This design was run with modified .lib files in place of the original ASAP7 PDK's. Gate delays, capacitances and power were changed (see the excerpt below), so these are not the results of the original ASAP7. The PDK's .lef, .gds and wire RC files are unchanged.

$ cat src/rtl/runner_ctrl.sv
// runner_ctrl: player-motion controller for Rail Rush (lane transits, jump with fast-fall, timed slide).
// Ports: clock/reset (async, active-high); frame_done tick strobe; button pulses and slide_hold/game_active levels in;
//        lane, player_x/player_y, state and in_transit/is_jumping/is_sliding/jump_clear/slide_clear out (all registered-state derived).
module runner_ctrl #(
  parameter int NUM_LANES      = 3,
  parameter int LANE0_X        = 144,
  parameter int LANE_PITCH     = 256,
  parameter int LANE_STEP      = 64,
  parameter int FEET_Y         = 480,
  parameter int JUMP_UP_FRAMES = 12,
  parameter int JUMP_STEP      = 6,
  parameter int CLEAR_H        = 35,
  parameter int SLIDE_MAX      = 30
) (
  input  logic                         clock,
  input  logic                         reset,
  input  logic                         frame_done,
  input  logic                         move_left_pulse,
  input  logic                         move_right_pulse,
  input  logic                         jump_pulse,
  input  logic                         slide_hold,
  input  logic                         game_active,
  output logic [$clog2(NUM_LANES)-1:0] lane,
  output logic [9:0]                   player_x,
  output logic [9:0]                   player_y,
  output logic [1:0]                   state,
  output logic                         in_transit,
  output logic                         is_jumping,
  output logic                         is_sliding,
  output logic                         jump_clear,
  output logic                         slide_clear
);

  localparam int LW = $clog2(NUM_LANES);
  localparam int CW = $clog2(JUMP_UP_FRAMES + 1);
  localparam int SW = $clog2(SLIDE_MAX + 1);

  localparam logic [LW-1:0] RESET_LANE = LW'((NUM_LANES - 1) / 2);
  localparam logic [LW-1:0] LAST_LANE  = LW'(NUM_LANES - 1);
  localparam logic [9:0]    RESET_X    = 10'(LANE0_X + ((NUM_LANES - 1) / 2) * LANE_PITCH);
  localparam logic [9:0]    STEP_X     = 10'(LANE_STEP);
  localparam logic [9:0]    JSTEP      = 10'(JUMP_STEP);
  localparam logic [9:0]    JSTEP2     = 10'(2 * JUMP_STEP);

  generate
    if (NUM_LANES < 2 || NUM_LANES > 4) begin : g_bad_lanes
      $error("runner_ctrl: NUM_LANES must be 2..4");
    end
    if (JUMP_UP_FRAMES * JUMP_STEP >= FEET_Y) begin : g_bad_jump
      $error("runner_ctrl: jump apex would leave the screen");
    end
    if (LANE0_X + (NUM_LANES - 1) * LANE_PITCH >= 1024) begin : g_bad_x
      $error("runner_ctrl: rightmost lane x does not fit in 10 bits");
    end
    if (LANE_PITCH % LANE_STEP != 0) begin : g_bad_step
      $error("runner_ctrl: LANE_PITCH must be a multiple of LANE_STEP");
    end
  endgenerate

  typedef enum logic [1:0] {
    ST_GROUND = 2'd0,
    ST_RISE   = 2'd1,
    ST_FALL   = 2'd2,
    ST_SLIDE  = 2'd3
  } state_e;

  function automatic logic [9:0] lane_x(input logic [LW-1:0] l);
    return 10'(LANE0_X) + 10'(LANE_PITCH) * 10'(l);
  endfunction

  state_e        state_q, state_d;
  logic [LW-1:0] lane_q, lane_d;
  logic [9:0]    x_q, x_d;
  logic [9:0]    off_q, off_d;
  logic [CW-1:0] cnt_q, cnt_d;
  logic [SW-1:0] scnt_q, scnt_d;
  logic          lock_q, lock_d;
  logic          left_q, left_d, right_q, right_d, jump_q, jump_d;

  logic          tick;
  logic          transit;
  logic [9:0]    new_tgt;
  logic [9:0]    fall_dec;

  assign tick     = frame_done & game_active;
  assign transit  = (x_q != lane_x(lane_q));
  assign fall_dec = slide_hold ? JSTEP2 : JSTEP;

  // Button latches: a pulse wins over the clearing frame_done so it is seen next frame.
  // They clear on every frame_done, frozen or not, so presses never queue up across a pause.
  always_comb begin
    left_d  = move_left_pulse  | (left_q  & ~frame_done);
    right_d = move_right_pulse | (right_q & ~frame_done);
    jump_d  = jump_pulse       | (jump_q  & ~frame_done);
  end

  // Lane select and horizontal motion. The step is taken toward the new target on the
  // accepting tick itself, so a one-lane move finishes after LANE_PITCH/LANE_STEP ticks.
  always_comb begin
    lane_d = lane_q;
    x_d    = x_q;
    if (tick && !transit) begin
      if (left_q) begin
        if (lane_q != '0) lane_d = lane_q - LW'(1);
      end else if (right_q && lane_q != LAST_LANE) begin
        lane_d = lane_q + LW'(1);
      end
    end
    new_tgt = lane_x(lane_d);
    if (tick) begin
      if (x_q < new_tgt)      x_d = x_q + STEP_X;
      else if (x_q > new_tgt) x_d = x_q - STEP_X;
    end
  end

  // Jump/slide state machine.
  always_comb begin
    state_d = state_q;
    off_d   = off_q;
    cnt_d   = cnt_q;
    scnt_d  = scnt_q;
    lock_d  = lock_q;
    if (tick) begin
      if (!slide_hold) lock_d = 1'b0;
      case (state_q)
        ST_GROUND: begin
          if (jump_q) begin
            state_d = ST_RISE;
            cnt_d   = CW'(JUMP_UP_FRAMES);
            off_d   = '0;
          end else if (slide_hold && !lock_q) begin
            state_d = ST_SLIDE;
            scnt_d  = SW'(1);
          end
        end
        ST_RISE: begin
          if (slide_hold) begin
            // Fast-fall: abandon the rise without adding this tick's step.
            state_d = ST_FALL;
            cnt_d   = '0;
          end else begin
            off_d = off_q + JSTEP;
            cnt_d = cnt_q - CW'(1);
            if (cnt_q == CW'(1)) state_d = ST_FALL;
          end
        end
        ST_FALL: begin
          if (off_q <= fall_dec) begin
            off_d   = '0;
            state_d = ST_GROUND;
          end else begin
            off_d = off_q - fall_dec;
          end
        end
        ST_SLIDE: begin
          if (jump_q) begin
            state_d = ST_RISE;
            cnt_d   = CW'(JUMP_UP_FRAMES);
            off_d   = '0;
            scnt_d  = '0;
          end else if (!slide_hold) begin
            state_d = ST_GROUND;
            scnt_d  = '0;
          end else if (scnt_q == SW'(SLIDE_MAX)) begin
            // Slide timed out: stay down until the button is released once.
            state_d = ST_GROUND;
            scnt_d  = '0;
            lock_d  = 1'b1;
          end else begin
            scnt_d = scnt_q + SW'(1);
          end
        end
        default: state_d = ST_GROUND;
      endcase
    end
  end

  always_ff @(posedge clock or posedge reset) begin
    if (reset) begin
      state_q <= ST_GROUND;
      lane_q  <= RESET_LANE;
      x_q     <= RESET_X;
      off_q   <= '0;
      cnt_q   <= '0;
      scnt_q  <= '0;
      lock_q  <= 1'b0;
      left_q  <= 1'b0;
      right_q <= 1'b0;
      jump_q  <= 1'b0;
    end else begin
      state_q <= state_d;
      lane_q  <= lane_d;
      x_q     <= x_d;
      off_q   <= off_d;
      cnt_q   <= cnt_d;
      scnt_q  <= scnt_d;
      lock_q  <= lock_d;
      left_q  <= left_d;
      right_q <= right_d;
      jump_q  <= jump_d;
    end
  end

  assign lane        = lane_q;
  assign player_x    = x_q;
  assign player_y    = 10'(FEET_Y) - off_q;
  assign state       = state_q;
  assign in_transit  = transit;
  assign is_jumping  = (state_q == ST_RISE) || (state_q == ST_FALL);
  assign is_sliding  = (state_q == ST_SLIDE);
  assign jump_clear  = (off_q >= 10'(CLEAR_H));
  assign slide_clear = is_sliding;

endmodule

$ cat config.mk
export PLATFORM = asap7
export DESIGN_NAME = runner_ctrl
export DESIGN_NICKNAME = d
export VERILOG_FILES = /design/src/rtl/runner_ctrl.sv
export SDC_FILE = /design/constraint.sdc
export NUM_CORES = 1
export LEC_CHECK = 0
export BUFFER_PORTS_ARGS = -buffer_cell BUFx2_ASAP7_75t_R
export CORE_MARGIN = 1.5
export CORE_UTILIZATION = 40
export CORNER = TC
export CTS_CLUSTER_DIAMETER = 20
export DETAILED_ROUTE_END_ITERATION = 10
export GPL_TIMING_DRIVEN = 0
export PLACE_DENSITY = 0.72
export RECOVER_POWER = 100
export SLEW_MARGIN = 30
export SYNTH_ARGS = -nofsm -noshare
export SYNTH_HDL_FRONTEND = slang
export SYNTH_SLANG_ARGS = --single-unit
export TC_NLDM_LIB_FILES = /design/modified/asap7sc7p5t_AO_RVT_TT_nldm_211120.lib /design/modified/asap7sc7p5t_INVBUF_RVT_TT_nldm_220122.lib /design/modified/asap7sc7p5t_OA_RVT_TT_nldm_211120.lib /design/modified/asap7sc7p5t_SIMPLE_RVT_TT_nldm_211120.lib /design/modified/asap7sc7p5t_SEQ_RVT_TT_nldm_220123.lib
export TNS_END_PERCENT = 20
$ cat constraint.sdc
# times in ps, capacitances in fF
create_clock -name clock -period 650 [get_ports clock]
set_input_delay 130 -clock clock [delete_from_list [all_inputs] [get_ports clock]]
set_output_delay 130 -clock clock [all_outputs]
set_load 2 [all_outputs]
$ cat asap7_excerpts/config.mk
# Excerpt of asap7/config.mk
# The design's config.mk overrides what is set with ?=.
export DONT_USE_CELLS          = *x1p*_ASAP7* *xp*_ASAP7*
export DONT_USE_CELLS          += SDF* ICG*
export PLACE_DENSITY ?= 0.60
export MIN_ROUTING_LAYER       ?= M2
export MIN_CLK_ROUTING_LAYER   ?= M4
export MAX_ROUTING_LAYER       ?= M7
$ cat asap7_excerpts/tech.lef
# Excerpt of asap7/lef/asap7_tech_1x_201209.lef
LAYER M1
  TYPE ROUTING ;
  DIRECTION VERTICAL ;
  PITCH 0.036 ;
  WIDTH 0.018 ;
END M1
LAYER M2
  TYPE ROUTING ;
  DIRECTION HORIZONTAL ;
  WIDTH 0.018 ;
  PITCH 0.045 0.036 ;
END M2
LAYER M3
  TYPE ROUTING ;
  DIRECTION VERTICAL ;
  PITCH 0.036 ;
  WIDTH 0.018 ;
END M3
LAYER M4
  TYPE ROUTING ;
  DIRECTION HORIZONTAL ;
  PITCH 0.048 ;
  WIDTH 0.024 ;
END M4
LAYER M5
  TYPE ROUTING ;
  DIRECTION VERTICAL ;
  PITCH 0.048 ;
  WIDTH 0.024 ;
END M5
LAYER M6
  TYPE ROUTING ;
  DIRECTION HORIZONTAL ;
  PITCH 0.064 ;
  WIDTH 0.032 ;
END M6
LAYER M7
  TYPE ROUTING ;
  DIRECTION VERTICAL ;
  PITCH 0.064 ;
  WIDTH 0.032 ;
  TYPE ROUTING ;
  DIRECTION VERTICAL ;
END M7
# Excerpt of asap7/lef/asap7sc7p5t_28_R_1x_220121a.lef
SITE asap7sc7p5t
  CLASS CORE ;
  SIZE 0.054 BY 0.270 ;
END asap7sc7p5t
$ cat asap7_excerpts/setRC.tcl
# Excerpt of asap7/setRC.tcl
# kohm/um and fF/um, for estimates until the routed wires are extracted.
set_layer_rc -layer M2 -resistance 4.62311E-02 -capacitance 1.84542E-01
set_layer_rc -layer M3 -resistance 3.63251E-02 -capacitance 1.53955E-01
set_layer_rc -layer M4 -resistance 2.03083E-02 -capacitance 1.89434E-01
set_layer_rc -layer M5 -resistance 1.93005E-02 -capacitance 1.71593E-01
set_layer_rc -layer M6 -resistance 1.18619E-02 -capacitance 1.76146E-01
set_layer_rc -layer M7 -resistance 1.25311E-02 -capacitance 1.47030E-01
set_wire_rc -signal -resistance 3.23151E-02 -capacitance 1.73323E-01
set_wire_rc -clock -resistance 5.13971E-02 -capacitance 1.44549E-01
$ cat asap7_excerpts/modified/cells.lib
/* Modified .lib (not the original ASAP7 values) */
/* Excerpt of the modified library that the flow read. It holds, for a selection of cell families,
   the type with the most instances after synthesis of the first run. It also covers part of the
   worst setup path after synthesis of the first run. Delay tables are given for some arcs of that
   path, cut to the rows and columns near its slews and loads. Where several tables fit an arc's
   edges, the slowest sets its delay; tables that set no delay on this path are left out. The other
   tables are samples, cut to their first index points. All files have the units and conditions of
   the first. Everything else is left out. */
/* /design/modified/asap7sc7p5t_AO_RVT_TT_nldm_211120.lib (modified) */
library (asap7sc7p5t_AO_RVT_TT_nldm_211120) {
  delay_model : table_lookup;
  capacitive_load_unit (1,ff);
  leakage_power_unit : "1pW";
  time_unit : "1ps";
  voltage_unit : "1V";
  nom_voltage : 0.7;
  lu_table_template (delay_template_7x7_x1) {
    variable_1 : input_net_transition;
    variable_2 : total_output_net_capacitance;
  }
  power_lut_template (power_template_7x7_x1) {
    variable_1 : input_transition_time;
    variable_2 : total_output_net_capacitance;
  }
  cell (AO21x1_ASAP7_75t_R) {
    area : 0.08748;
    leakage_power () {
      value : 211.119;
    }
    pin (Y) {
      direction : output;
      function : "(A1 * A2) + (B)";
      internal_power () {
        related_pin : "B";
        when : "(!A1 * !A2)";
        rise_power (power_template_7x7_x1) {
          index_1 ("5, 10");
          index_2 ("0.72, 1.44");
          values ( \
            "0.100061, 0.104075", \
            "0.0959429, 0.0997296" \
          );
        }
      }
    }
    pin (A1) {
      direction : input;
      capacitance : 0.711712;
    }
    pin (A2) {
      direction : input;
      capacitance : 0.729626;
    }
    pin (B) {
      direction : input;
      capacitance : 0.730543;
    }
  }
  cell (AO21x2_ASAP7_75t_R) {
    area : 0.10206;
    pin (Y) {
      direction : output;
      function : "(A1 * A2) + (B)";
      timing () {
        related_pin : "A1";
        timing_sense : positive_unate;
        timing_type : combinational;
        cell_rise (delay_template_7x7_x1) {
          index_1 ("20, 40");
          index_2 ("1.44, 2.88");
          values ( \
            "19.3995, 22.3803", \
            "22.5329, 25.5921" \
          );
        }
      }
    }
    pin (A1) {
      direction : input;
      capacitance : 0.712114;
    }
    pin (A2) {
      direction : input;
      capacitance : 0.731904;
    }
    pin (B) {
      direction : input;
      capacitance : 0.732731;
    }
  }
}
/* /design/modified/asap7sc7p5t_INVBUF_RVT_TT_nldm_220122.lib (modified) */
library (asap7sc7p5t_INVBUF_RVT_TT_nldm_211120) {
  lu_table_template (delay_template_7x7_x1) {
    variable_1 : input_net_transition;
    variable_2 : total_output_net_capacitance;
  }
  cell (BUFx2_ASAP7_75t_R) {
    area : 0.0729;
    leakage_power () {
      value : 196.453;
    }
    pin (Y) {
      direction : output;
      function : "A";
      timing () {
        related_pin : "A";
        timing_sense : positive_unate;
        timing_type : combinational;
        cell_rise (delay_template_7x7_x1) {
          index_1 ("5, 10, 20");
          index_2 ("1.44, 2.88, 5.76");
          values ( \
            "19.8814, 23.7739, 30.7881", \
            "21.9683, 25.779, 32.9218", \
            "25.7609, 29.5974, 36.5807" \
          );
        }
      }
    }
    pin (A) {
      direction : input;
      capacitance : 0.598392;
    }
  }
  cell (INVx1_ASAP7_75t_R) {
    area : 0.04374;
    leakage_power () {
      value : 70.5991;
    }
    pin (Y) {
      direction : output;
      function : "!A";
      timing () {
        related_pin : "A";
        timing_sense : negative_unate;
        timing_type : combinational;
        cell_rise (delay_template_7x7_x1) {
          index_1 ("10, 20");
          index_2 ("1.44, 2.88, 5.76");
          values ( \
            "13.4744, 20.083, 33.3361", \
            "17.7116, 24.5509, 37.6507" \
          );
        }
      }
    }
    pin (A) {
      direction : input;
      capacitance : 0.750113;
    }
  }
}
/* /design/modified/asap7sc7p5t_OA_RVT_TT_nldm_211120.lib (modified) */
library (asap7sc7p5t_OA_RVT_TT_nldm_211120) {
  lu_table_template (delay_template_7x7_x1) {
    variable_1 : input_net_transition;
    variable_2 : total_output_net_capacitance;
  }
  cell (OA211x2_ASAP7_75t_R) {
    area : 0.11664;
    pin (Y) {
      direction : output;
      function : "(A1 * B * C) + (A2 * B * C)";
      timing () {
        related_pin : "C";
        timing_sense : positive_unate;
        timing_type : combinational;
        when : "(A1 * A2 * B)";
        cell_fall (delay_template_7x7_x1) {
          index_1 ("5, 10, 20, 40");
          index_2 ("1.44, 2.88, 5.76");
          values ( \
            "45.8872, 50.9153, 58.9195", \
            "47.9234, 52.9807, 60.9665", \
            "52.209, 57.2608, 65.2095", \
            "61.7198, 66.7642, 74.7616" \
          );
        }
      }
    }
    pin (A1) {
      direction : input;
      capacitance : 0.561306;
    }
    pin (A2) {
      direction : input;
      capacitance : 0.594444;
    }
    pin (B) {
      direction : input;
      capacitance : 0.452884;
    }
    pin (C) {
      direction : input;
      capacitance : 0.465122;
    }
  }
  cell (OA21x2_ASAP7_75t_R) {
    area : 0.10206;
    leakage_power () {
      value : 177.822;
    }
    pin (Y) {
      direction : output;
      function : "(A1 * B) + (A2 * B)";
    }
    pin (A1) {
      direction : input;
      capacitance : 0.637887;
    }
    pin (A2) {
      direction : input;
      capacitance : 0.672625;
    }
    pin (B) {
      direction : input;
      capacitance : 0.658552;
    }
  }
}
/* /design/modified/asap7sc7p5t_SIMPLE_RVT_TT_nldm_211120.lib (modified) */
library (asap7sc7p5t_SIMPLE_RVT_TT_nldm_211120) {
  lu_table_template (delay_template_7x7_x1) {
    variable_1 : input_net_transition;
    variable_2 : total_output_net_capacitance;
  }
  power_lut_template (power_template_7x7_x1) {
    variable_1 : input_transition_time;
    variable_2 : total_output_net_capacitance;
  }
  cell (AND3x1_ASAP7_75t_R) {
    area : 0.08748;
    leakage_power () {
      value : 136.026;
    }
    pin (Y) {
      direction : output;
      function : "(A * B * C)";
      internal_power () {
        related_pin : "C";
        rise_power (power_template_7x7_x1) {
          index_1 ("5, 10");
          index_2 ("0.72, 1.44, 2.88");
          values ( \
            "0.149032, 0.155533, 0.162521", \
            "0.144131, 0.150335, 0.157364" \
          );
        }
      }
    }
    pin (A) {
      direction : input;
      capacitance : 0.690013;
    }
    pin (B) {
      direction : input;
      capacitance : 0.647028;
    }
    pin (C) {
      direction : input;
      capacitance : 0.646179;
    }
  }
  cell (AND5x2_ASAP7_75t_R) {
    area : 0.2916;
    pin (Y) {
      direction : output;
      function : "(A * B * C * D * E)";
      timing () {
        related_pin : "D";
        timing_sense : positive_unate;
        timing_type : combinational;
        cell_fall (delay_template_7x7_x1) {
          index_1 ("20, 40, 80");
          index_2 ("5.76, 11.52, 23.04");
          values ( \
            "41.2937, 51.5848, 71.272", \
            "48.8853, 59.1973, 78.8633", \
            "61.8886, 72.2147, 91.9034" \
          );
        }
      }
    }
    pin (A) {
      direction : input;
      capacitance : 1.16698;
    }
    pin (B) {
      direction : input;
      capacitance : 1.1103;
    }
    pin (C) {
      direction : input;
      capacitance : 1.14405;
    }
    pin (D) {
      direction : input;
      capacitance : 1.10871;
    }
    pin (E) {
      direction : input;
      capacitance : 1.09387;
    }
  }
  cell (FAx1_ASAP7_75t_R) {
    area : 0.20412;
    leakage_power () {
      value : 375.575;
    }
    pin (CON) {
      direction : output;
      function : "(!A * !B) + (!A * !CI) + (!B * !CI)";
      timing () {
        related_pin : "CI";
        timing_sense : negative_unate;
        timing_type : combinational;
        when : "(A * !B)";
        cell_fall (delay_template_7x7_x1) {
          index_1 ("20, 40");
          index_2 ("1.44, 2.88, 5.76");
          values ( \
            "28.3029, 38.6619, 58.8544", \
            "36.2083, 46.5598, 66.9959" \
          );
        }
      }
    }
    pin (SN) {
      direction : output;
      function : "(A * B * !CI) + (A * !B * CI) + (!A * B * CI) + (!A * !B * !CI)";
    }
    pin (A) {
      direction : input;
      capacitance : 2.15581;
    }
    pin (B) {
      direction : input;
      capacitance : 2.35612;
    }
    pin (CI) {
      direction : input;
      capacitance : 1.76346;
    }
  }
  cell (NAND2x1_ASAP7_75t_R) {
    area : 0.08748;
    leakage_power () {
      value : 116.781;
    }
    pin (Y) {
      direction : output;
      function : "(!A) + (!B)";
    }
    pin (A) {
      direction : input;
      capacitance : 1.02979;
    }
    pin (B) {
      direction : input;
      capacitance : 1.02994;
    }
  }
  cell (NAND3x1_ASAP7_75t_R) {
    area : 0.16038;
    pin (Y) {
      direction : output;
      function : "(!A) + (!B) + (!C)";
      timing () {
        related_pin : "A";
        timing_sense : negative_unate;
        timing_type : combinational;
        cell_rise (delay_template_7x7_x1) {
          index_1 ("40, 80");
          index_2 ("0.72, 1.44, 2.88");
          values ( \
            "26.9994, 33.2176, 43.1598", \
            "36.6482, 45.1446, 58.6236" \
          );
        }
      }
    }
    pin (A) {
      direction : input;
      capacitance : 1.34532;
    }
    pin (B) {
      direction : input;
      capacitance : 1.31074;
    }
    pin (C) {
      direction : input;
      capacitance : 1.25632;
    }
  }
  cell (NOR2x1_ASAP7_75t_R) {
    area : 0.08748;
    leakage_power () {
      value : 86.1659;
    }
    pin (Y) {
      direction : output;
      function : "(!A * !B)";
      timing () {
        related_pin : "A";
        timing_sense : negative_unate;
        timing_type : combinational;
        cell_rise (delay_template_7x7_x1) {
          index_1 ("5, 10");
          index_2 ("0.72, 1.44, 2.88");
          values ( \
            "12.3449, 16.0767, 23.4285", \
            "14.3448, 18.1061, 25.4961" \
          );
        }
      }
    }
    pin (A) {
      direction : input;
      capacitance : 1.13154;
    }
    pin (B) {
      direction : input;
      capacitance : 1.14941;
    }
  }
  cell (OR3x1_ASAP7_75t_R) {
    area : 0.08748;
    leakage_power () {
      value : 166.949;
    }
    pin (Y) {
      direction : output;
      function : "(A) + (B) + (C)";
      timing () {
        related_pin : "A";
        timing_sense : positive_unate;
        timing_type : combinational;
        cell_rise (delay_template_7x7_x1) {
          index_1 ("5, 10, 20");
          index_2 ("0.72, 1.44, 2.88");
          values ( \
            "11.442, 14.0739, 19.0754", \
            "12.8831, 15.51, 20.5194", \
            "15.3556, 17.9889, 23.0038" \
          );
        }
      }
    }
    pin (A) {
      direction : input;
      capacitance : 0.757132;
    }
    pin (B) {
      direction : input;
      capacitance : 0.707919;
    }
    pin (C) {
      direction : input;
      capacitance : 0.708285;
    }
  }
  cell (TIEHIx1_ASAP7_75t_R) {
    area : 0.04374;
    leakage_power () {
      value : 0.771613;
    }
    pin (H) {
      direction : output;
      function : "1";
    }
  }
  cell (XNOR2x1_ASAP7_75t_R) {
    area : 0.17496;
    leakage_power () {
      value : 320.64;
    }
    pin (Y) {
      direction : output;
      function : "(A * B) + (!A * !B)";
      timing () {
        related_pin : "B";
        timing_sense : positive_unate;
        timing_type : combinational;
        when : "A";
        cell_fall (delay_template_7x7_x1) {
          index_1 ("80, 160, 320");
          index_2 ("1.44, 2.88");
          values ( \
            "60.5529, 67.6346", \
            "77.6758, 85.089", \
            "101.256, 109.241" \
          );
        }
      }
    }
    pin (A) {
      direction : input;
      capacitance : 1.86906;
    }
    pin (B) {
      direction : input;
      capacitance : 1.86511;
    }
  }
}
/* /design/modified/asap7sc7p5t_SEQ_RVT_TT_nldm_220123.lib (modified) */
library (asap7sc7p5t_SEQ_RVT_TT_nldm_220123) {
  lu_table_template (delay_template_7x7) {
    variable_1 : input_net_transition;
    variable_2 : total_output_net_capacitance;
  }
  power_lut_template (passive_power_template_7x1) {
    variable_1 : input_transition_time;
  }
  cell (DFFASRHQNx1_ASAP7_75t_R) {
    area : 0.37908;
    leakage_power () {
      value : 479.001;
    }
    pin (QN) {
      direction : output;
      function : "IQN";
      timing () {
        related_pin : "CLK";
        timing_sense : non_unate;
        timing_type : rising_edge;
        cell_fall (delay_template_7x7) {
          index_1 ("5, 10");
          index_2 ("5.76, 11.52, 23.04");
          values ( \
            "128.226, 162.593, 224.249", \
            "130.975, 165.35, 227" \
          );
        }
      }
    }
    pin (CLK) {
      direction : input;
      capacitance : 0.416609;
      internal_power () {
        when : "(!D * !RESETN * !SETN * !QN)";
        rise_power (passive_power_template_7x1) {
          index_1 ("5, 10, 20");
          values ( \
            "0.355129, 0.351264, 0.344773" \
          );
        }
      }
    }
    pin (D) {
      direction : input;
      capacitance : 0.505511;
    }
    pin (RESETN) {
      direction : input;
      capacitance : 0.665811;
    }
    pin (SETN) {
      direction : input;
      capacitance : 0.971505;
    }
    ff (IQN,IQNN) {
      clear : "!SETN";
      clocked_on : "CLK";
      next_state : "!D";
      preset : "!RESETN";
    }
  }
}
Results with the modified .lib:
# ---- Word level (Yosys, flattened, before mapping)
# Cells that the tools add are included.
# Widths: inputs -> output; s select.
dict set report op_classes {
  n_addsub 11
  magnitude_cmp 4
  n_eq_ne 15
  muxes 34
  n_bitwise 8
  reduce_logical 17
}
# cell count
set ops {}
lappend ops {{$mux 10} 5}
lappend ops {{$pmux 10 s3} 1}
lappend ops {{$mux 5} 5}
lappend ops {{$mux 2} 12}
lappend ops {{$add 8x10->10 const A} 2}
lappend ops {{$mux 4} 3}
lappend ops {{$add 10x3->10 const B} 1}
lappend ops {{$add 10x7->10 const B} 1}
lappend ops {{$ge 10x6->1 const B} 1}
lappend ops {{$gt 10x10->1} 1}
lappend ops {{$le 10x4->1} 1}
lappend ops {{$lt 10x10->1} 1}
lappend ops {{$ne 10x10->1} 1}
lappend ops {{$ne 2x2->1 const B} 5}
lappend ops {{$pmux 5 s2} 1}
lappend ops {{$sub 10x4->10} 1}
lappend ops {{$sub 10x7->10 const B} 1}
lappend ops {{$sub 9x10->10 const A} 1}
lappend ops {{$pmux 2 s4} 1}
lappend ops {{$pmux 4 s2} 1}
lappend ops {{$reduce_bool 2->1} 4}
lappend ops {{$ne 3x3->1 const B} 2}
lappend ops {{$reduce_and 3->1} 2}
lappend ops {{$add 5x1->5 const B} 1}
lappend ops {{21 further kinds} 34}
dict set report word_totals {
  reg_bits 37
  input_bits 8
  out_inout_bits 29
  word_cells 99
}

# ---- Logic depth before layout (Yosys ltp)
# Gate-level depths: netlist of the first run.
dict set report depth {
  word_depth 9
  ltp_mapped 12
}

# ---- Least setup slack after synthesis of the first run
# No wires, ideal clock.
dict set report synth_timing {
  path_type {reg-to-reg}
  startpoint {register x_q[9] (netlist: player_x[9])}
  endpoint {register x_q[8] (netlist: player_x[8])}
  setup_ps 38.0
  t_arrival_ps 494.6
  required_time_ps 612.0
  path_slack_ps 117.4
  path_stages_with_launch 12
  path_buffers 0
  path_cell_list {DFFASRHQNx1 XNOR2x1 AND5x2 OA211x2 AOI211x1 AO221x1 NAND2x1 INVx1 FAx1 NAND3x1 AO21x2 XNOR2x1}
}
dict set report synth_between {
  elab_chain_cells 8
}
# element line
set synth_rtl {}
lappend synth_rtl {{start: declaration} 73} ;# logic [9:0] x_q, x_d;
lappend synth_rtl {{start signal: assignment} 182} ;# x_q <= RESET_X;
lappend synth_rtl {{start signal: assignment} 193} ;# x_q <= x_d;
lappend synth_rtl {{$ne 10x10->1} 86} ;# assign transit = (x_q != lane_x(lane_q));
lappend synth_rtl {{$logic_not 1->1} 102} ;# if (tick && !transit) begin
lappend synth_rtl {{$logic_and 1x1->1} 102}
lappend synth_rtl {{$mux 2} 102}
lappend synth_rtl {{$add 8x10->10} 68} ;# return 10'(LANE0_X) + 10'(LANE_PITCH) * 10'(l);
lappend synth_rtl {{$lt 10x10->1 or $gt 10x10->1 (tied branches)} {111, 112}}
lappend synth_rtl {{$reduce_bool 2->1 (no source line)} -}
lappend synth_rtl {{$reduce_and 2->1 (no source line)} -}
# Several ways; a longest one is shown, not always the timed one.
# A chain may end at the register's enable or synchronous reset.

# ---- Worst setup path after layout of the first run
dict set report layout_timing {
  startpoint {register lane_q[1] (netlist: lane[1])}
  endpoint {register x_q[8] (netlist: player_x[8])}
}
dict set report layout_between {
  elab_chain_cells 9
}
# element line
set layout_rtl {}
lappend layout_rtl {{start: declaration} 72} ;# logic [LW-1:0] lane_q, lane_d;
lappend layout_rtl {{start signal: assignment} 192} ;# lane_q <= lane_d;
lappend layout_rtl {{$add 8x10->10 or $ne 2x2->1 (tied branches)} {68, 105}}
lappend layout_rtl {{$ne 10x10->1 or $logic_and 1x1->1 (tied branches)} {86, 105}}
lappend layout_rtl {{$logic_not 1->1 or $mux 2 (tied branches)} {102, 105}}
lappend layout_rtl {{$logic_and 1x1->1 or $mux 2 (tied branches)} {102, 103}}
lappend layout_rtl {{$mux 2 *} 102}
lappend layout_rtl {{net lane_d[1]} 72}
lappend layout_rtl {{$add 8x10->10 *} 68}
lappend layout_rtl {{$lt 10x10->1 or $gt 10x10->1 (tied branches)} {111, 112}}
lappend layout_rtl {{$reduce_bool 2->1 (no source line)} -}
lappend layout_rtl {{$reduce_and 2->1 (no source line)} -}
# Mark *: on every way through the listed nets, which the timed path passes. The rest lies on a longest branch.

# ---- The excerpt's cells in the synthesized netlist of the first run
# cell count total_area_um2
set synth_cell_usage {}
lappend synth_cell_usage {DFFASRHQNx1 30 11.372}
lappend synth_cell_usage {AO21x1 30 2.624}
lappend synth_cell_usage {INVx1 30 1.312}
lappend synth_cell_usage {BUFx2 20 1.458}
lappend synth_cell_usage {AND3x1 19 1.662}
lappend synth_cell_usage {NAND2x1 13 1.137}
lappend synth_cell_usage {OR3x1 13 1.137}
lappend synth_cell_usage {NOR2x1 11 0.962}
lappend synth_cell_usage {OA21x2 9 0.919}
lappend synth_cell_usage {XNOR2x1 5 0.875}
lappend synth_cell_usage {OA211x2 5 0.583}
lappend synth_cell_usage {FAx1 2 0.408}
lappend synth_cell_usage {AND5x2 1 0.292}
lappend synth_cell_usage {NAND3x1 1 0.160}
lappend synth_cell_usage {AO21x2 1 0.102}
lappend synth_cell_usage {TIEHIx1 1 0.044}
lappend synth_cell_usage {{other types (26)} 77 9.273}
lappend synth_cell_usage {{all cells} 268 34.321}

# ---- Slew, load and delay along the worst setup path after synthesis of the first run
# No wires, ideal clock.
dict set report synth_launch {
  path_type {reg-to-reg}
  launch_clock_arrival_ps 0.0
}
# cell arc edges input_transition_ps load_fF arc_delay_ps t_out_ps
set synth_arcs {}
lappend synth_arcs {DFFASRHQNx1 CLK->QN rise->fall 0.0 6.33 128.9 128.9}
lappend synth_arcs {XNOR2x1 B->Y fall->fall 95.4 1.75 65.4 194.3}
lappend synth_arcs {AND5x2 D->Y fall->fall 47.1 3.81 47.7 242.0}
lappend synth_arcs {OA211x2 C->Y fall->fall 19.4 2.43 55.4 297.4}
lappend synth_arcs {AOI211x1 B->Y fall->rise 24.8 0.61 13.8 311.2}
lappend synth_arcs {AO221x1 C->Y rise->rise 21.7 3.01 27.2 338.4}
lappend synth_arcs {NAND2x1 B->Y rise->fall 27.6 0.75 15.7 354.1}
lappend synth_arcs {INVx1 A->Y fall->rise 19.8 1.76 19.2 373.2}
lappend synth_arcs {FAx1 CI->CON rise->fall 23.5 2.08 34.3 407.5}
lappend synth_arcs {NAND3x1 A->Y fall->rise 65.8 0.71 33.1 440.7}
lappend synth_arcs {AO21x2 A1->Y rise->rise 34.3 1.85 22.5 463.2}
lappend synth_arcs {XNOR2x1 B->Y rise->rise 11.6 0.51 31.4 494.6}
dict set report synth_path_end {
  t_arrival_ps 494.6
  required_time_ps 612.0
  path_slack_ps 117.4
}

Results with the modified .lib:
==> results of run 1 <==
[metal layers]
| layer | GRT usage, % | vias up |
|---|---|---|
| M5 | 1.725 | 0 |
| M1 | - | 1011 |
| M7 | 0 | - |
| M3 | 10.86 | 130 |
| M4 | 1.303 | 31 |
| M2 | 11.98 | 1434 |
| M6 | 0 | 0 |
[kinds of logic (layout without fill, tap and decap cells)]
logic type      Yosys count  in the layout  share of synthesized area (%)
flops                    30             30                          33.14
simple gates             81             81                          23.02
xor+xnor                 14             14                          6.754
fa+ha+maj                 3              3                          1.572
buf+inv                  59             95                          10.32
compound gates           79             79                          24.94
other cells               2             37                         0.2549
[state kept, by name (all words and copies together) (netlist names), 2 cells and up]
register  flops
cnt_q         4
lane          2
off_q         9
player_x      4
scnt_q        5
state         2
[through the flow]
step                      power [mW]  cells  worst slack (ps)
after floorplan               0.3929    303             117.4
after global placement        0.4479    398             85.86
after detailed placement      0.4511    398             85.67
after CTS                     0.4902    405             89.52
after global routing          0.4966    405             67.81
final                         0.4788    405             82.47
[report_power, final]
part | leakage, nW | internal (mW) | switching [mW] | total, mW
sequential | 8.45 | 0.104 | 0.0216 | 0.125
combinational | 31.0 | 0.155 | 0.158 | 0.313
clock | 1.08 | 0.0225 | 0.0177 | 0.0402
total | 40.6 | 0.281 | 0.198 | 0.479
[layout by cell type (no fill, tap or decap), drive strengths merged]
master / n
TIELO: 6
AO31: 1
AOI211: 1
AND4: 5
AOI21: 8
AND5: 1
NAND2: 15
TIEHI: 31
AND2: 5
OAI21: 8
BUF: 60
AO21: 31
OR4: 2
DFFASRHQN: 30
OA22: 1
OR3: 13
AND3: 19
AO22: 1
OR5: 3
AOI22: 2
FA: 2
XOR2: 4
NAND3: 1
OA21: 9
NOR3: 2
OR2: 4
XNOR2: 10
OA211: 5
NOR2: 11
AO221: 3
INV: 35
AO32: 9
MAJ: 1
[worst max path at each step]
| stage | to | depth (start not counted) | slack (ps) | from |
|---|---|---|---|---|
| after floorplan | player_x[8] | 11 | 117 | player_x[9] |
| after global placement | off_q[6] | 12 | 86 | slide_hold |
| after detailed placement | off_q[6] | 12 | 86 | slide_hold |
| after CTS | player_x[8] | 11 | 90 | player_x[9] |
| after global routing | player_x[8] | 12 | 68 | lane[1] |
| final | player_x[8] | 12 | 82 | lane[1] |
[final cells by class]
class | instances | area, um^2 | share of cell area (%)
Tie cell | 37 | 1.618 | 4.041
Timing Repair Buffer | 29 | 2.114 | 5.278
Inverter | 35 | 1.575 | 3.932
Tap cell | 66 | 1.925 | 4.805
Buffer | 24 | 1.764 | 4.405
Multi-Input combinational cell | 177 | 19.03 | 47.51
Sequential cell | 30 | 11.37 | 28.39
Clock buffer | 7 | 0.6561 | 1.638
==> flow_metrics.env, run 1 <==
export IMPL_dr_wl_m3_um=329
export IMPL_holdWs_ps=70.92
export IMPL_power_density_nw_per_um2=11950
export IMPL_min_from="move_right_pulse"
export IMPL_synth_ff_latch_count=30
export IMPL_grt_overflow_total=0
export IMPL_grt_max_degree=31
export IMPL_first_pass_grt_wire_length_mm=1.073
export IMPL_finalCoreUtilization_pct=48.68
export IMPL_drt_iter0_markers=70
export IMPL_floorplan_initialDensity_pct=41.71
export IMPL_core_um2=82.27
export IMPL_fillers=475
export IMPL_endpoint_of_the_most_critical_register_to_register_path="player_x[8]"
export IMPL_top_layer="M5"
export IMPL_cts_root_buffer="BUFx2_ASAP7_75t_R"
export IMPL_drive_above_1_share_pct=29.20
export IMPL_ir_worst_vdd_v=0.002783
export IMPL_avgRoutedWirePerCell_um=1.610
export IMPL_synth_largest_area_cell="DFFASRHQNx1_ASAP7_75t_R"
export IMPL_dieArea_um2=150.4
export IMPL_dpl_hpwl_um=506.2
export IMPL_n_antenna_cell=0
export IMPL_setup_viol=0
export IMPL_min_delay_path_depth=2
export IMPL_cell_types_with_the_largest_area_share_after_synthesis="DFFASRHQNx1_ASAP7_75t_R (33%), AO21x1_ASAP7_75t_R (7.6%), AND3x1_ASAP7_75t_R (4.8%), BUFx2_ASAP7_75t_R (4.2%), INVx1_ASAP7_75t_R (3.8%)"
export IMPL_worst_endpoint_required_ps=682
export IMPL_first_global_vias=2363
export IMPL_async_flop_share_pct=100.0
export IMPL_dr_wl_m4_um=44
export IMPL_cp_max_fo=5
export IMPL_critical_path_slowest_cell="DFFASRHQNx1_ASAP7_75t_R"
export IMPL_cellLeakagePower_nw=40.55
export IMPL_max_cap_viols=0
export IMPL_final_max_slew_violation_count=0
export IMPL_maxSlewHeadroom_pct=11.87
export IMPL_cp_top_family="simple AND/OR/NAND/NOR gates"
export IMPL_postRouteWirelength_um=652
export IMPL_crit_path_cell_trace="XNOR2x1, AND5x1, AOI21x1, AOI21x1, INVx3, NAND2x1, NAND2x1, INVx1, FAx1, NAND3x1, AO21x2, XNOR2x1"
export IMPL_postSynthCellCount=268
export IMPL_fraction_of_synthesized_cell_area_taken_by_the_top_area_cell_type_pct=33.14
export IMPL_drt_vias_per_instance=6.435
export IMPL_result_of_the_run="complete, no violations"
export IMPL_cts_tree="done"
export IMPL_gp_congestion=0.5444
export IMPL_ys_warn_count=1
export IMPL_tritoncts_num_buffers=5
export IMPL_tightestPinTransition_ps=282.0
export IMPL_crit_type="reg2reg"
export IMPL_via_count=2606
export IMPL_worst_skew_pair_late_latency_ps=59
export IMPL_cts_htree_levels=2
export IMPL_rsz_0062_raised_after_global_routing="no"
export IMPL_clock_sink_count=30
export IMPL_cts_repair_resize_count=0
export IMPL_syn_mean_instance_area_um2=0.1281
export IMPL_worst_r2r_path_depth=12
export IMPL_post_route_min_period_ps=567.5
export IMPL_ios=37
export IMPL_cell_types_with_the_highest_counts_after_synthesis="AO21x1_ASAP7_75t_R (30), DFFASRHQNx1_ASAP7_75t_R (30), INVx1_ASAP7_75t_R (30)"
export IMPL_cp_end_kind="register"
export IMPL_tns_ps=0
export IMPL_die_height_um=12.26
export IMPL_portBuffers=29
export IMPL_placedInstanceArea_um2=39.91
export IMPL_final_setup_skew_ps=4.506
export IMPL_postCtsHoldBufs=0
export IMPL_post_cts_setup_buffers=0
export IMPL_worstSetupStartpointType="register"
export IMPL_fin_area_um2=40.05
export IMPL_achievable_frequency_ghz=1.762
export IMPL_count_of_buffer_and_inverter_cells_on_the_critical_path=2
export IMPL_synth_cell_area_um2=34.32
export IMPL_synth_lib_cells_used_distinct=42
export IMPL_rr_startpoint="lane[1]"
export IMPL_track_usage_pct=5.340
export IMPL_synth_top_flop_cell="DFFASRHQNx1_ASAP7_75t_R"
export IMPL_timing_critical_path_slowest_cell_delay_ps=142
export IMPL_dieWidth_um=12.26
export IMPL_arrival_time_at_the_worst_endpoint_ps=600
export IMPL_clock_tree_buffer_depth=2
export IMPL_drc_markers=0
export IMPL_area_overhead_of_the_layout_relative_to_synthesis_pct=16.70
export IMPL_postRouteAntennaNets=0
export IMPL_report_final_hold_viol_count=0
export IMPL_cts_reportedPaths_clkPinSlew_ps=32
export IMPL_r2r_slack_ps=82
export IMPL_detail_route_wirelength_m2_um=251
export IMPL_placementRows=33
export IMPL_hold_end="right_q"
export IMPL_detailedRoute_firstPassIterationCount=3
export IMPL_holdCritPathClass="in2reg"
export IMPL_layout_worst_path_cycle_share_pct=87.31
export IMPL_final_nets=349
export IMPL_share_of_synthesized_area_occupied_by_flip_flops_and_latches_pct=33.14
Note: power is estimated with default switching activity, not from simulation.
==> run 2: changes to the inputs <==
--- a/config.mk
+++ b/config.mk
@@ -9,6 +9,7 @@
 export CORE_MARGIN = 1.5
 export CORE_UTILIZATION = 40
 export CORNER = TC
+export CTS_BUF_LIST = BUFx4_ASAP7_75t_R BUFx8_ASAP7_75t_R
 export CTS_CLUSTER_DIAMETER = 20
 export DETAILED_ROUTE_END_ITERATION = 10
 export GPL_TIMING_DRIVEN = 0
Results with the modified .lib:
==> run 2 against run 1 <==
  * Via count rose by 2.3%
  * Global-route usage hardly changed
  * Non-clock buffer count unchanged
  * Sequential power about the same
  * Wire length did not move
  * First-iteration DRC count is 17% lower
==> flow_metrics.env, run 2 (synthesized netlist as in run 1, its figures left out) <==
export IMPL_final_setup_skew_ps=3.159
export IMPL_fin_area_um2=40.02
export IMPL_layout_worst_path_cycle_share_pct=87.11
export IMPL_mostFrequentLayoutCell="BUFx2_ASAP7_75t_R"
export IMPL_rsz_0062_raised_after_global_routing="no"
export IMPL_first_pass_grt_wire_length_mm=1.072
export IMPL_placementRows=33
export IMPL_cts_htree_levels=2
export IMPL_postCtsHoldBufs=0
export IMPL_core_um2=82.27
export IMPL_dpl_hpwl_um=506.2
export IMPL_fillers=476
export IMPL_crit_path_cell_trace="XNOR2x1, AND5x1, AOI21x1, AOI21x1, INVx3, NAND2x1, NAND2x1, INVx1, FAx1, NAND3x1, AO21x2, XNOR2x1"
export IMPL_maxSlewHeadroom_pct=12.97
export IMPL_drive_above_1_share_pct=29.20
export IMPL_fin_total_pwr_uw=477.9
export IMPL_clock_tree_buffer_depth=2
export IMPL_dieWidth_um=12.26
export IMPL_dieArea_um2=150.4
export IMPL_cp_max_fo=5
export IMPL_multi_input_gate_area_um2=19.03
export IMPL_largestRegisters="off_q: 9 flops, scnt_q: 5 flops"
export IMPL_post_route_min_period_ps=566.2
export IMPL_count_of_buffer_and_inverter_cells_on_the_critical_path=2
export IMPL_arrival_time_at_the_worst_endpoint_ps=599
export IMPL_post_cts_setup_buffers=0
export IMPL_cts_reportedPaths_clkPinSlew_ps=22
export IMPL_grt_max_degree=31
export IMPL_max_cap_viols=0
export IMPL_report_final_hold_viol_count=0
export IMPL_clock_sink_count=30
export IMPL_critical_path_slowest_cell="DFFASRHQNx1_ASAP7_75t_R"
export IMPL_ios=37
export IMPL_area_overhead_of_the_layout_relative_to_synthesis_pct=16.61
export IMPL_cp_end_kind="register"
export IMPL_cts_tree="done"
export IMPL_worstSetupStartpointType="register"
export IMPL_number_of_flip_flops_in_the_largest_register=9
export IMPL_cellLeakagePower_nw=40.47
export IMPL_cts_repair_resize_count=0
export IMPL_cts_root_buffer="BUFx4_ASAP7_75t_R"
export IMPL_postRouteAntennaNets=0
export IMPL_worst_skew_pair_late_latency_ps=63
export IMPL_cp_top_family="simple AND/OR/NAND/NOR gates"
export IMPL_final_cell_mix="BUFx2_ASAP7_75t_R (52), INVx1_ASAP7_75t_R (33), TIEHIx1_ASAP7_75t_R (31), AO21x1_ASAP7_75t_R (30), DFFASRHQNx1_ASAP7_75t_R (30)"
export IMPL_dr_wl_m4_um=45
export IMPL_drt_vias_per_instance=6.583
export IMPL_sequential_cell_area_um2=11.37
export IMPL_grt_overflow_total=0
export IMPL_postRouteWirelength_um=652
export IMPL_first_global_vias=2366
export IMPL_track_usage_pct=5.335
export IMPL_detail_route_wirelength_m2_um=252
export IMPL_gp_congestion=0.5444
export IMPL_setup_viol=0
export IMPL_n_antenna_cell=0
export IMPL_finalCoreUtilization_pct=48.64
export IMPL_detailedRoute_firstPassIterationCount=2
export IMPL_result_of_the_run="complete, no violations"
export IMPL_tightestPinTransition_ps=278.5
export IMPL_tritoncts_num_buffers=5
export IMPL_crit_type="reg2reg"
export IMPL_ir_worst_vdd_v=0.002763
export IMPL_worst_endpoint_required_ps=683
export IMPL_portBuffers=29
export IMPL_tns_ps=0
export IMPL_power_density_nw_per_um2=11940
export IMPL_achievable_frequency_ghz=1.766
export IMPL_avgRoutedWirePerCell_um=1.610
export IMPL_drc_markers=0
export IMPL_final_max_slew_violation_count=0
export IMPL_final_nets=349
export IMPL_floorplan_initialDensity_pct=41.71
export IMPL_top_layer="M5"
export IMPL_die_height_um=12.26
export IMPL_dr_wl_m3_um=328
export IMPL_timing_critical_path_slowest_cell_delay_ps=138
export IMPL_final_cell_count_no_fill=405
export IMPL_via_count=2666
export IMPL_regMostFlops="off_q"
export IMPL_drt_iter0_markers=58
export IMPL_place_detailed_instances=398
export IMPL_placedInstanceArea_um2=39.91
export IMPL_holdCritPathClass="in2reg"
## run 2: power by group
| part | leakage, nW | switching (mW) | internal [mW] | total [mW] |
|---|---|---|---|---|
| Combinational | 31.0 | 0.159 | 0.155 | 0.314 |
| Sequential | 8.45 | 0.0216 | 0.104 | 0.126 |
| Clock | 1.00 | 0.0179 | 0.0207 | 0.0386 |
| Total | 40.5 | 0.198 | 0.280 | 0.478 |
## run 2: metrics by stage
| stage | hold slack (ps) | setup slack (ps) |
|---|---|---|
| 2_1_floorplan | 93.35 | 117.4 |
| 3_3_place_gp | 96.24 | 85.86 |
| 3_5_place_dp | 96.14 | 85.67 |
| 4_1_cts | 71.01 | 90.86 |
| 5_1_grt | 69.81 | 70.35 |
| 6_report | 72.05 | 83.81 |
## run 2: area by class of cell
type	count	area share [%]
plain buffers	24	4.408
clock buffers	5	1.275
clock inverters	2	0.2914
inverters	35	3.934
multi-input cells	177	47.54
flip-flops and latches	30	28.42
well taps	66	4.809
tie cells	37	4.044
repair buffers	29	5.282
## run 2: worst paths after layout
kind | startpoint | end | slack (ps) | cells after the start
max in group asynchronous | reset | player_x[7] | 389 | 2
min in group asynchronous | reset | scnt_q[1] | 107 | 2
worst max register to register | lane[1] | player_x[8] | 84 | 12
worst min register to register | cnt_q[3] | cnt_q[3] | 95 | 1
worst max-delay path | lane[1] | player_x[8] | 84 | 12
worst min-delay path | move_right_pulse | right_q | 72 | 2
## run 2: worst reg2reg max path, stage delays in order, from the launching register on
cell,delay [ps]
DFFASRHQNx1_ASAP7_75t_R,138
XNOR2x1_ASAP7_75t_R,66
AND5x1_ASAP7_75t_R,65
AOI21x1_ASAP7_75t_R,16
AOI21x1_ASAP7_75t_R,27
INVx3_ASAP7_75t_R,16
NAND2x1_ASAP7_75t_R,38
NAND2x1_ASAP7_75t_R,24
INVx1_ASAP7_75t_R,21
FAx1_ASAP7_75t_R,36
NAND3x1_ASAP7_75t_R,34
AO21x2_ASAP7_75t_R,23
XNOR2x1_ASAP7_75t_R,32
## run 2: per-layer routing
metal | vias up | global-route usage, %
M7 | - | 0
M6 | 0 | 0
M5 | 0 | 1.725
M4 | 31 | 1.303
M3 | 131 | 10.88
M2 | 1493 | 11.93
M1 | 1011 | -
==> run 3: changes to the inputs <==
--- a/config.mk
+++ b/config.mk
@@ -9,7 +9,7 @@
 export CORE_MARGIN = 1.5
 export CORE_UTILIZATION = 40
 export CORNER = TC
-export CTS_BUF_LIST = BUFx4_ASAP7_75t_R BUFx8_ASAP7_75t_R
+export CTS_BUF_LIST = BUFx8_ASAP7_75t_R BUFx16f_ASAP7_75t_R
 export CTS_CLUSTER_DIAMETER = 20
 export DETAILED_ROUTE_END_ITERATION = 10
 export GPL_TIMING_DRIVEN = 0
==> constraint.sdc (replaced) <==
# times in ps, capacitances in fF
create_clock -name clock -period 650 [get_ports clock]
set_input_delay 130 -clock clock [delete_from_list [all_inputs] [get_ports clock]]
set_output_delay 130 -clock clock [all_outputs]
set_load 0.5 [all_outputs]
Results with the modified .lib:
==> run 3 against run 2 <==
  * Worst setup slack got worse by 2.2 ps
  * Worst hold slack improved by 12 ps
  * Critical endpoint unchanged
  * First-iteration DRC count fell by 5.2%
  * Global-route usage barely moved
  * Wire length rose by 0.46%
==> flow_metrics.env, run 3 (synthesized netlist as in run 1, its figures left out) <==
export IMPL_final_nets=349
export IMPL_rsz_0062_raised_after_global_routing="no"
export IMPL_layout_worst_path_cycle_share_pct=87.45
export IMPL_clock_sink_count=30
export IMPL_n_antenna_cell=0
export IMPL_ir_worst_vdd_v=0.002647
export IMPL_dieWidth_um=12.26
export IMPL_critical_path_slowest_cell="DFFASRHQNx1_ASAP7_75t_R"
export IMPL_cp_top_family="simple AND/OR/NAND/NOR gates"
export IMPL_gp_congestion=0.5444
export IMPL_dieArea_um2=150.4
export IMPL_dr_wl_m3_um=332
export IMPL_clock_tree_buffer_depth=2
export IMPL_cts_htree_levels=2
export IMPL_tightestPinTransition_ps=280.2
export IMPL_arrival_time_at_the_worst_endpoint_ps=588
export IMPL_cts_tree="done"
export IMPL_worstSetupStartpointType="register"
export IMPL_max_cap_viols=0
export IMPL_power_density_nw_per_um2=11940
export IMPL_cts_repair_resize_count=0
export IMPL_die_height_um=12.26
export IMPL_holdWs_ps=83.78
export IMPL_final_cell_mix="BUFx2_ASAP7_75t_R (52), INVx1_ASAP7_75t_R (33), TIEHIx1_ASAP7_75t_R (31), AO21x1_ASAP7_75t_R (30), DFFASRHQNx1_ASAP7_75t_R (30)"
export IMPL_fin_area_um2=40.39
export IMPL_cellLeakagePower_nw=41.33
export IMPL_cts_root_buffer="BUFx8_ASAP7_75t_R"
export IMPL_dpl_hpwl_um=506.2
export IMPL_tns_ps=0
export IMPL_worst_skew_pair_late_latency_ps=55
export IMPL_result_of_the_run="complete, no violations"
export IMPL_portBuffers=29
export IMPL_dr_wl_m4_um=49
export IMPL_report_final_hold_viol_count=0
export IMPL_fin_total_pwr_uw=482.3
export IMPL_first_pass_grt_wire_length_mm=1.077
export IMPL_crit_type="reg2reg"
export IMPL_postRouteAntennaNets=0
export IMPL_drc_markers=0
export IMPL_final_setup_skew_ps=1.959
export IMPL_setup_slack_ps=81.57
export IMPL_avgRoutedWirePerCell_um=1.617
export IMPL_timing_critical_path_slowest_cell_delay_ps=135
export IMPL_grt_overflow_total=0
export IMPL_holdCritPathClass="in2reg"
export IMPL_postCtsHoldBufs=0
export IMPL_drt_vias_per_instance=6.615
export IMPL_mostFrequentLayoutCell="BUFx2_ASAP7_75t_R"
export IMPL_number_of_flip_flops_in_the_largest_register=9
export IMPL_maxSlewHeadroom_pct=12.42
export IMPL_post_route_min_period_ps=568.4
export IMPL_achievable_frequency_ghz=1.759
export IMPL_drive_above_1_share_pct=29.20
export IMPL_pre_cts_setup_slack_ps=85.67
export IMPL_floorplan_initialDensity_pct=41.71
export IMPL_count_of_buffer_and_inverter_cells_on_the_critical_path=2
export IMPL_first_global_vias=2379
export IMPL_detail_route_wirelength_m2_um=247
export IMPL_final_max_slew_violation_count=0
export IMPL_placedInstanceArea_um2=39.91
export IMPL_via_count=2679
export IMPL_grt_max_degree=31
export IMPL_postRouteWirelength_um=655
export IMPL_crit_path_cell_trace="XNOR2x1, AND5x1, AOI21x1, AOI21x1, INVx3, NAND2x1, NAND2x1, INVx1, FAx1, NAND3x1, AO21x2, XNOR2x1"
export IMPL_placementRows=33
export IMPL_post_cts_setup_buffers=0
export IMPL_drt_iter0_markers=55
export IMPL_cp_end_kind="register"
export IMPL_area_overhead_of_the_layout_relative_to_synthesis_pct=17.67
export IMPL_largestRegisters="off_q: 9 flops, scnt_q: 5 flops"
export IMPL_track_usage_pct=5.359
export IMPL_worst_endpoint_required_ps=669
export IMPL_setup_viol=0
export IMPL_cp_max_fo=5
export IMPL_detailedRoute_firstPassIterationCount=2
export IMPL_ios=37
export IMPL_regMostFlops="off_q"
export IMPL_core_um2=82.27
export IMPL_cts_reportedPaths_clkPinSlew_ps=16
export IMPL_tritoncts_num_buffers=5
run 3: changes by cell type in the layout (fill, tap and decap cells not counted):
cell               before  now
BUFx8_ASAP7_75t_R       0    5
BUFx4_ASAP7_75t_R       5    0
run 3: stage by stage:
step                      utilization, %  cells
final                              49.09    405
after global routing               49.09    405
after CTS                          49.71    405
after detailed placement           48.50    398
after global placement             48.48    398
after floorplan                        -    303
run 3: power by group:
| group | internal (mW) | switching (mW) | total [mW] |
|---|---|---|---|
| clock network | 0.0381 | 0.0191 | 0.0572 |
| logic | 0.154 | 0.145 | 0.299 |
| registers | 0.105 | 0.0216 | 0.126 |
run 3: worst paths after layout:
check                                       from  cells after the start           to  slack [ps]
min in group asynchronous                  reset                      2    scnt_q[2]         119
worst max-delay path                     lane[1]                     12  player_x[8]          82
worst min-delay path            move_right_pulse                      2      right_q          84
worst min register to register          cnt_q[3]                      1     cnt_q[3]          96
max in group asynchronous                  reset                      2  player_x[7]         377
worst max register to register           lane[1]                     12  player_x[8]          82
run 3: area by class of cell:
cell class,count,area (um^2)
flip-flops and latches,30,11.37
plain buffers,24,1.764
clock buffers,5,0.8748
tie cells,37,1.618
well taps,66,1.925
multi-input cells,177,19.03
clock inverters,2,0.1166
inverters,35,1.575
fillers,468,41.89
repair buffers,29,2.114
run 3: metal layers:
layer	GRT usage, %	part of all wire (%)	vias up
M5	1.725	4.0	0
M7	0	0	-
M3	11.01	51	149
M6	0	0	0
M4	1.303	7.5	30
M2	11.91	38	1489
M1	-	-	1011
run 3: worst reg2reg max path, delay by kind of cell, from the launching register on:
| kind | cells | stage delay (ps) |
|---|---|---|
| AOI/OAI and AO/OA | 3 | 66 |
| buffers and inverters | 2 | 37 |
| adders and majority gates | 1 | 36 |
| DFF | 1 | 135 |
| and+or+nand+nor | 4 | 161 |
| xor gates and xnor gates | 2 | 98 |
